### src/rtl/quadrature_encoder_emulator.sv
// quadrature_encoder_emulator
//   Emits A/B quadrature edges for host-commanded relative moves at a
//   programmable edge rate. Host access is an Avalon-MM style slave.
//
//   Register map (address):
//     0  W: signed step command (starts a move while idle)
//        R: signed remaining steps
//     1  R/W: period in clocks per edge (writes below 2 store 2)
//     2  W: bit0 abort, bit1 clear overrun
//        R: {30'b0, overrun, busy}
//     3  R: signed position (net edges emitted)
//
//   Ports:
//     clk, reset        system clock, asynchronous active-high reset
//     address, write,   host write port (single-cycle strobe)
//     writedata
//     read, readdata    host read port; readdata is combinational from address
//     channel_a/b       registered quadrature outputs
//     busy              registered move-in-progress flag
//     channel_z         registered index pulse (only with QUAD_INDEX_PULSE_EN)
//
//   Build option: define QUAD_INDEX_PULSE_EN to add channel_z, high while
//   the low COUNTS_PER_REV_LOG2 bits of position are zero.

module quadrature_encoder_emulator #(
  parameter int CLOCK_FREQ_HZ       = 50_000_000,
  parameter int DEFAULT_PERIOD      = 1000,
  parameter int COUNTS_PER_REV_LOG2 = 12
) (
  input  logic        clk,
  input  logic        reset,
  input  logic [1:0]  address,
  input  logic        write,
  input  logic [31:0] writedata,
  input  logic        read,
  output logic [31:0] readdata,
  output logic        channel_a,
  output logic        channel_b,
  output logic        busy
`ifdef QUAD_INDEX_PULSE_EN
  ,
  output logic        channel_z
`endif
);

  if (CLOCK_FREQ_HZ < 1 || DEFAULT_PERIOD < 2 ||
      COUNTS_PER_REV_LOG2 < 1 || COUNTS_PER_REV_LOG2 > 31) begin : g_bad_parameters
    $error("quadrature_encoder_emulator: illegal parameter value");
  end

  typedef enum logic {IDLE, RUN} state_t;

  state_t      state, state_next;
  logic [31:0] period;
  logic [31:0] timer;
  logic [31:0] remaining;     // unsigned magnitude of steps still to emit
  logic [31:0] position;
  logic        dir_neg;
  logic        overrun;
  logic [1:0]  phase;

  logic        cmd_wr, period_wr, ctrl_wr, abort;
  logic        start, step_now;
  logic [1:0]  phase_next;
  logic [31:0] position_next;

  assign cmd_wr    = write && (address == 2'd0);
  assign period_wr = write && (address == 2'd1);
  assign ctrl_wr   = write && (address == 2'd2);
  assign abort     = ctrl_wr && writedata[0];

  assign phase_next    = dir_neg ? phase - 2'd1 : phase + 2'd1;
  assign position_next = dir_neg ? position - 32'd1 : position + 32'd1;

  always_comb begin
    state_next = state;
    start      = 1'b0;
    step_now   = 1'b0;
    unique case (state)
      IDLE: begin
        if (cmd_wr && (writedata != '0)) begin
          state_next = RUN;
          start      = 1'b1;
        end
      end
      RUN: begin
        step_now = (timer == '0);
        // A coincident abort still lets this cycle's edge out; it only ends the move.
        if ((step_now && (remaining == 32'd1)) || abort)
          state_next = IDLE;
      end
      default: state_next = IDLE;
    endcase
  end

  always_ff @(posedge clk or posedge reset) begin
    if (reset) begin
      state <= IDLE;
      busy  <= 1'b0;
    end else begin
      state <= state_next;
      busy  <= (state_next == RUN);
    end
  end

  always_ff @(posedge clk or posedge reset) begin
    if (reset) begin
      period    <= 32'(DEFAULT_PERIOD);
      timer     <= '0;
      remaining <= '0;
      position  <= '0;
      dir_neg   <= 1'b0;
      overrun   <= 1'b0;
      phase     <= '0;
      channel_a <= 1'b0;
      channel_b <= 1'b0;
`ifdef QUAD_INDEX_PULSE_EN
      channel_z <= 1'b0;
`endif
    end else begin
      if (start) begin
        dir_neg   <= writedata[31];
        // Magnitude taken as unsigned so -2^31 yields 2^31 steps.
        remaining <= writedata[31] ? -writedata : writedata;
        timer     <= period - 32'd1;
      end else if (state == RUN) begin
        if (step_now) begin
          phase     <= phase_next;
          // Gray mapping of phase 0..3 to AB 00,01,11,10.
          channel_a <= phase_next[1];
          channel_b <= ^phase_next;
          position  <= position_next;
          timer     <= period - 32'd1;
          remaining <= abort ? '0 : remaining - 32'd1;
`ifdef QUAD_INDEX_PULSE_EN
          channel_z <= (position_next[COUNTS_PER_REV_LOG2-1:0] == '0);
`endif
        end else begin
          timer <= timer - 32'd1;
          if (abort)
            remaining <= '0;
        end
      end

      if (period_wr)
        period <= (writedata < 32'd2) ? 32'd2 : writedata;

      if (ctrl_wr && writedata[1])
        overrun <= 1'b0;
      else if (cmd_wr && (state == RUN))
        overrun <= 1'b1;
    end
  end

  // readdata is driven only while read is asserted; zero otherwise.
  always_comb begin
    readdata = '0;
    if (read) begin
      unique case (address)
        2'd0:    readdata = dir_neg ? -remaining : remaining;
        2'd1:    readdata = period;
        2'd2:    readdata = {30'b0, overrun, busy};
        default: readdata = position;
      endcase
    end
  end

endmodule

### config.mk
export PLATFORM = asap7
export DESIGN_NAME = quadrature_encoder_emulator
export DESIGN_NICKNAME = d
export VERILOG_FILES = /design/src/rtl/quadrature_encoder_emulator.sv
export SDC_FILE = /design/constraint.sdc
export NUM_CORES = 1
export LEC_CHECK = 0
export BUFFER_PORTS_ARGS = -buffer_cell BUFx2_ASAP7_75t_R
export CAP_MARGIN = 20
export CORE_MARGIN = 0.75
export CORE_UTILIZATION = 55
export CORNER = BC
export DETAILED_ROUTE_END_ITERATION = 12
export HOLD_SLACK_MARGIN = 12.0
export PLACE_DENSITY = 0.8
export SLEW_MARGIN = 15
export SYNTH_ARGS = -nofsm -noshare
export SYNTH_HDL_FRONTEND = slang
export SYNTH_SLANG_ARGS = --single-unit
### constraint.sdc
# times in ps, capacitances in fF
create_clock -name clk -period 470 [get_ports clk]
set_input_delay 94 -clock clk [delete_from_list [all_inputs] [get_ports clk]]
set_output_delay 94 -clock clk [all_outputs]
set_load 10 [all_outputs]
==> reports/summary.txt, run 1 <==
Lkg Pwr: 110 nW
via count of the first global-routing pass: 12074
Die ar.: 372 um^2
Multi-input gate area: 110 um^2
Max-Cap Viols: 0
CTS clk-pin slew, worst paths: 14 ps
Crit. Startpoint: remaining[1]
Final min period: 455 ps
final wirelength: 4.38 mm
Period Utilization, post-route: 0.967
GRT Util Overall: 0.143
Yosys top cell area share: 0.292
yosys warns: 1
outcome: finished, final reports clean
gr ovfl total: 0
DR iter-0 viols: 572
Setup crit end kind: output pin
Final Setup Violations: 0
skew final: 4.94 ps
Final #Nets: 1520
Crit Path Category: register to output pin
Critical Path RT: 376 ps
Worst Tran Pin Value: 167 ps
HP Class: register to register
Finished Layout Cells: 1624
power per cell area: 11200 nW/um^2
DR pass1 iterations: 6
Seq/Total Area, Yosys: 0.292
Final ANT Viol Nets: 0
worst endpoint data arrival time: 361 ps
Initial Util: 0.559
Slew Viols, Final: 0
Peak Freq: 2200 MHz
Max stage delay on crit path: 60 ps
Seq. cell area: 50.8 um^2
Cells after DPL: 1591
Yosys reg bits: 134
VDD IR-drop max: 0.00380 V
Clock Path Buffers: 2
CP Cell Sequence: AND5x2 -> AND4x2 -> AND3x1 -> AND2x2 -> AO21x1 -> XOR2x2 -> AO32x1 -> BUFx2
CP startpoint kind: register
Die Wd: 19.3 um
Ant. Diodes: 0
CTS buffer count: 17
Filler cells: 1684
largest net degree at the start of global routing: 91
post-synth top area cell: DFFASRHQNx1
Avg WL per Cell: 2.70 um
Post-route DRC: 0
Synth area leaders: DFFASRHQNx1, XNOR2x2, AO21x1
maximum fanout along the worst path: 11
RR Startpoint: timer[0]
TritonCTS clock tree: built
relative slew slack: 0.478
Final Hold Viols: 0
Synth Area per Inst: 0.128 um^2
share of layout cells above drive strength 1: 0.317
utilization after layout: 0.599
via count: 14133
Synth Instances: 1360
setup_tns: 0 ps
die height: 19.3 um
FF-to-FF path depth: 8
WL M2: 1.42 mm
row count: 65
clock sink count: 134
H-tree lvl count: 4
Core Region: 312 um^2
Critical-path top delay cell: DFFASRHQNx1
CTS root buf: BUFx4
Final GP Congestion: 0.634
Clock Latency Late Sink: 65 ps
Area Overhead vs Synth: 7.23%
R2R setup slack: 108 ps
final worst slack: 15.4 ps
Detail Route M3 WL: 2.26 mm
Post-CTS Setup Bufs: 0
post-place setup slack: 81.8 ps
end of the critical path: readdata[23]
RSZ-0062 raised after global routing: no
M4 wire length: 575 um
synth unique cells: 44
mapped cell area: 174 um^2
IO Count: 73
Critical R2R Capture: timer[2]
Port Buffers: 72
first-pass GRT wire length: 6.61 mm
most frequent cells in the layout: DFFASRHQNx1, TIEHIx1, AO21x1, NAND2x1, OA21x2
DP HPWL: 3.19 mm
drt via density: 8.70
## what timing repair did
| action | in CTS | in global routing |
|---|---|---|
| endpoints found under the setup margin | 0 | 1 |
| hold buffers | 0 | 0 |
| gates resized for setup | 0 | 1 |
## power breakdown
part           switching, W  total, W  internal (W)  leakage [nW]
registers          0.000175  0.000686      0.000511          15.2
logic              0.000489  0.000973      0.000484          90.4
clock network      0.000203  0.000436      0.000233          4.33
total              0.000866   0.00209       0.00123           110
## worst min-delay path by stage
stage | start | end | slack (ps) | cells past startpoint
CTS | writedata[9] | period[9] | 41 | 2
finish | timer[31] | timer[31] | 42 | 1
global placement | timer[31] | timer[31] | 41 | 1
floorplan | timer[14] | timer[14] | 39 | 1
detailed placement | timer[14] | timer[14] | 40 | 1
global route | reset | channel_a | 42 | 2
## synth_stat cells (all sizes together)
cell       count
DFFASRHQN    134
AO21         123
BUF          122
NAND2        122
OA21          93
INV           84
AND2          83
XNOR2         81
AND3          63
AND4          63
OR3           54
AO32          41
OAI21         33
XOR2          33
AOI21         31
NOR2          31
OR4           28
AND5          22
AO221         20
OR5           20
OR2           16
OA211         11
AO33           9
OAI22          8
AO22           7
NAND3          7
AO222          4
NOR3           4
OA22           3
AOI211         2
AOI221         2
AOI22          2
AO211          1
FA             1
OA31           1
TIEHI          1
## worst max-delay path: cells and delay by family, from the launching register on
kind	cells	cell delay (ps)
xor gates and xnor gates	1	25
AOI/OAI and AO/OA	2	35
buffers and inverters	1	26
and+or+nand+nor	4	145
DFF	1	60
## per-layer routing
layer,vias up,global-route usage,share of wire
M1,5017,-,-
M2,7741,0.332,0.33
M3,1253,0.302,0.52
M4,122,0.0298,0.13
M5,0,0.0323,0.027
M6,0,0,0
M7,-,0,0
## registers in the layout, indices dropped and copies added, names as in the netlist, 32 cells and up
register / flops
remaining: 32
period: 32
timer: 32
position: 32
## through the flow
step                total power [W]  hold WS [ps]  instance area [um^2]
floorplan                   0.00154          38.5                   180
global placement            0.00163          40.7                   181
detailed placement          0.00164          40.5                   181
CTS                         0.00208          41.1                   186
global route                0.00215          41.9                   187
finish                      0.00209          41.7                   187
## layout make-up
cell class / count / area share
tap: 130 / 0.0203
inverter: 84 / 0.0200
clock buffer: 18 / 0.0193
timing repair buffer: 91 / 0.0398
multi-input combinational: 1019 / 0.590
tie: 134 / 0.0314
clock inverter: 14 / 0.00757
sequential: 134 / 0.272
## logic make-up after synthesis
logic type                 Yosys count  synth area share
DFF                                134             0.292
other                                1          0.000251
adders and majority gates            1           0.00117
buffers and inverters              206            0.0759
and+or+nand+nor                    513             0.280
AOI/OAI and AO/OA                  391             0.246
xor gates and xnor gates           114             0.105
No activity file was read; power rests on OpenSTA's default activity.
==> run 2, diff against run 1 <==
Settings changed: CORE_UTILIZATION 55 to 35, PLACE_DENSITY 0.8 to 0.58.
==> run 2 against run 1 <==
Critical path depth stayed put. Register-to-register slack worse by 16 ps. Count of clock-buffer cells in the layout stayed put. Via count is 1.0% lower. Hold slack worse by 0.20 ps. Die area is 52% higher. Cell count is 2.2% higher. Largest power group unchanged.
==> reports/summary.txt, run 2 (synthesis results as in run 1) <==
outcome: finished, final reports clean
CTS clk-pin slew, worst paths: 11 ps
maximum fanout along the worst path: 11
Clock Latency Late Sink: 63 ps
RSZ-0062 raised after global routing: no
Logic pwr share: 0.427
FF-to-FF path depth: 9
Clock Path Buffers: 2
utilization after layout: 0.388
Avg WL per Cell: 2.88 um
final wirelength: 4.79 mm
Overall Power: 0.00228 W
gr ovfl total: 0
Crit. Startpoint: remaining[1]
sw frac: 0.403
Hold Slack: 41.5 ps
CTS root buf: BUFx8
Initial Util: 0.353
via count: 13990
IO Count: 73
relative slew slack: 0.333
DR pass1 iterations: 4
Die Wd: 23.8 um
largest net degree at the start of global routing: 91
placed inst area: 183 um^2
Lkg Pwr: 112 nW
clock sink count: 134
Area Overhead vs Synth: 9.87%
via count of the first global-routing pass: 11897
share of layout cells above drive strength 1: 0.317
first-pass GRT wire length: 7.05 mm
Crit Path Category: register to output pin
DP HPWL: 3.52 mm
Flop pwr share: 0.301
Final GP Congestion: 0.593
Final min period: 457 ps
CTS buffer count: 17
hold path startpoint: timer[14]
Critical Path RT: 376 ps
Worst Tran Pin Value: 213 ps
Hold Crit Depth: 1
setup_tns: 0 ps
Slew Viols, Final: 0
Ant. Diodes: 0
RR Startpoint: timer[0]
CP startpoint kind: register
Port Buffers: 72
Critical R2R Capture: timer[2]
GRT Util Overall: 0.102
Final Hold Viols: 0
Final ANT Viol Nets: 0
skew final: 5.24 ps
most frequent cells in the layout: DFFASRHQNx1, TIEHIx1, AO21x1, NAND2x1, OA21x2
clock network power share: 0.272
Max-Cap Viols: 0
HP Class: register to register
R2R setup slack: 92 ps
drt via density: 8.43
worst endpoint data arrival time: 363 ps
CTS hold repair buffers: 0
die height: 23.8 um
Worst Hold End: timer[14]
Post-route DRC: 0
H-tree lvl count: 4
Final #Nets: 1521
VDD IR-drop max: 0.00485 V
TritonCTS clock tree: built
Peak Freq: 2190 MHz
power per cell area: 11900 nW/um^2
final instance area: 191 um^2
Setup crit end kind: output pin
Core Region: 494 um^2
Final Setup Violations: 0
switching component of the power: 0.000922 W
Period Utilization, post-route: 0.972
DR iter-0 viols: 431
Die ar.: 567 um^2
Filler cells: 2499
row count: 82
Cell Int Power: 0.00136 W
-- run 2: cell types whose count changed in the layout (fill, tap and decap cells not counted), sizes merged --
cell	change
CKINVDC	+6
BUF	+1
INV	-6
-- run 2: final cells by class --
class,count,area (um^2),area share
Clock buffer,18,5.54,0.0289
Clock inverter,14,3.05,0.0159
Inverter,84,3.73,0.0195
Multi-Input combinational cell,1019,110,0.576
Sequential cell,134,50.8,0.265
Tap cell,164,4.78,0.0250
Tie cell,134,5.86,0.0306
Timing Repair Buffer,92,7.46,0.0390
-- run 2: how the worst max path moves through the flow --
| stage | to | slack [ps] |
|---|---|---|
| CTS | readdata[23] | 5 |
| detailed placement | readdata[23] | 76 |
| global placement | readdata[1] | 78 |
| finish | readdata[23] | 13 |
| floorplan | period[3] | 22 |
| global route | readdata[23] | 5 |
-- run 2: layer usage --
layer	vias up	wire length [um]	global-route usage
M6	0	0	0
M2	7958	1910	0.251
M3	931	2340	0.200
M4	82	427	0.0222
M1	5019	-	-
M5	0	108	0.0224
M7	-	0	0
-- run 2: critical path, stage by stage, from the launching register on --
cell and delay [ps]:
DFFASRHQNx1 60, AND5x2 43, AND4x2 44, AND3x1 32, AND2x2 27, AO21x1 17, XOR2x2 24, AO32x1 17
BUFx2 26
-- run 2: timing repair --
item | in CTS | in global routing
setup buffers | 0 | 0
gates resized for setup | 0 | 1
endpoints found under the setup margin | 0 | 1
-- run 2: power groups by stage --
stage / combinational, W / sequential, W / clock, W
6_report: 0.000976 / 0.000687 / 0.000622
5_1_grt: 0.00101 / 0.000696 / 0.000644
4_1_cts: 0.000966 / 0.000684 / 0.000627
3_5_place_dp: 0.000963 / 0.000691 / 0
3_3_place_gp: 0.000961 / 0.000689 / 0
2_1_floorplan: 0.000892 / 0.000644 / 0
-- run 2: stage by stage --
step	instances	setup WS [ps]
floorplan	1493	21.7
global placement	1626	77.6
detailed placement	1627	76.0
CTS	1659	5.37
global route	1659	4.72
finish	1659	13.4
==> run 3, diff against run 2 <==
Settings changed: ABC_CLOCK_PERIOD_IN_PS set to 470, CTS_BUF_LIST set to BUFx8_ASAP7_75t_R.
==> run 3 against run 2 <==
Sequential share of layout area grew 0.35 points. Core utilization shrank 0.51 points. Non-clock buffer count stayed put. Global-route usage about the same. Wire length about the same. Clock skew down 0.22 ps. First-iteration DRC count down 3.2%. Sequential power about the same. Sequential cell count did not move. Critical path depth did not move. Register-to-register slack better by 4 ps. Largest power group unchanged.
==> reports/summary.txt, run 3 (synthesis results as in run 1) <==
die height: 23.8 um
CTS root buf: BUFx8
largest net degree at the start of global routing: 91
Post-route DRC: 0
gr ovfl total: 0
Final GP Congestion: 0.593
via count of the first global-routing pass: 11917
share of layout cells above drive strength 1: 0.316
final wirelength: 4.79 mm
Final min period: 455 ps
Worst Hold End: timer[14]
Clock Latency Late Sink: 52 ps
Critical Path RT: 376 ps
Final Hold Viols: 0
R2R setup slack: 96 ps
Hold Crit Depth: 1
M4 Use GR: 0.0216
Die Wd: 23.8 um
H-tree lvl count: 4
FF-to-FF path depth: 9
most frequent cells in the layout: DFFASRHQNx1, TIEHIx1, AO21x1, NAND2x1, OA21x2
Post-CTS Setup Bufs: 0
IO Count: 73
RSZ-0062 raised after global routing: no
Initial Util: 0.353
Core Region: 494 um^2
GRT Util Overall: 0.101
RR Startpoint: timer[0]
HP Class: register to register
Avg WL per Cell: 2.89 um
power per cell area: 11000 nW/um^2
row count: 82
Clock Path Buffers: 2
final instance area: 189 um^2
Critical R2R Capture: remaining[4]
CTS hold repair buffers: 0
Final ANT Viol Nets: 0
CP startpoint kind: register
DP HPWL: 3.52 mm
Final Setup Violations: 0
grt M2 use: 0.252
setup_tns: 0 ps
CTS clk-pin slew, worst paths: 15 ps
first-pass GRT wire length: 7.05 mm
Port Buffers: 72
Final #Nets: 1521
Max-Cap Viols: 0
maximum fanout along the worst path: 11
placed inst area: 183 um^2
Setup crit end kind: output pin
CTS buffer count: 17
Crit Path Category: register to output pin
Overall Power: 0.00208 W
Worst Tran Pin Value: 212 ps
relative slew slack: 0.338
Die ar.: 567 um^2
via count: 14015
clock sink count: 134
outcome: finished, final reports clean
drt via density: 8.45
DR iter-0 viols: 417
Slew Viols, Final: 0
Area Overhead vs Synth: 8.42%
hold path startpoint: timer[14]
worst endpoint data arrival time: 361 ps
Ant. Diodes: 0
GRT M3 Usage: 0.200
GRT Max-Usage Layer: M2
VDD IR-drop max: 0.00369 V
Lkg Pwr: 109 nW
Period Utilization, post-route: 0.967
Peak Freq: 2200 MHz
TritonCTS clock tree: built
PostCTS Resize Cnt: 0
skew final: 5.02 ps
Filler cells: 2520
DR pass1 iterations: 4
==> run 3: worst max-delay path, stage by stage (launching register included) <==
cell         delay (ps)
DFFASRHQNx1          63
AND5x2               41
AND4x1               52
AND3x1               34
AND2x2               27
AO21x1               17
XOR2x2               24
AO32x1               18
BUFx2                26
==> run 3: metrics by stage <==
step	std cells	util	worst slack (ps)	hold WS (ps)
2_1_floorplan	1493	-	21.7	38.5
6_report	1659	0.383	15.4	41.6
4_1_cts	1659	0.383	12.3	41.7
3_3_place_gp	1626	0.370	77.6	40.6
3_5_place_dp	1627	0.370	76.0	40.9
5_1_grt	1659	0.383	6.31	43.5
==> run 3: how the worst max path moves through the flow <==
| stage | from | to |
|---|---|---|
| final | remaining[0] | readdata[23] |
| after global routing | remaining[1] | readdata[23] |
| after CTS | remaining[1] | readdata[23] |
| after detailed placement | remaining[1] | readdata[23] |
| after global placement | address[0] | readdata[1] |
| after floorplan | reset | period[3] |
==> run 3: power by group <==
part | switching (W) | internal [W]
registers | 0.000175 | 0.000510
logic | 0.000490 | 0.000488
clock network | 0.000222 | 0.000191
total | 0.000888 | 0.00119
==> run 3: per-layer routing <==
metal,vias to the layer above,share of wire,routed length [um]
M1,5019,-,-
M2,8066,0.41,1940
M3,845,0.49,2330
M4,85,0.085,409
M5,0,0.022,103
M6,0,0,0
M7,-,0,0
==> run 3: layout make-up <==
| class | count | area [um^2] | share of cell area |
|---|---|---|---|
| tap | 164 | 4.78 | 0.0253 |
| clock buffer | 17 | 2.97 | 0.0157 |
| inverter | 84 | 3.73 | 0.0198 |
| tie | 134 | 5.86 | 0.0310 |
| sequential | 134 | 50.8 | 0.269 |
| multi-input combinational | 1019 | 110 | 0.583 |
| timing repair buffer | 92 | 7.46 | 0.0395 |
| clock inverter | 15 | 3.11 | 0.0164 |
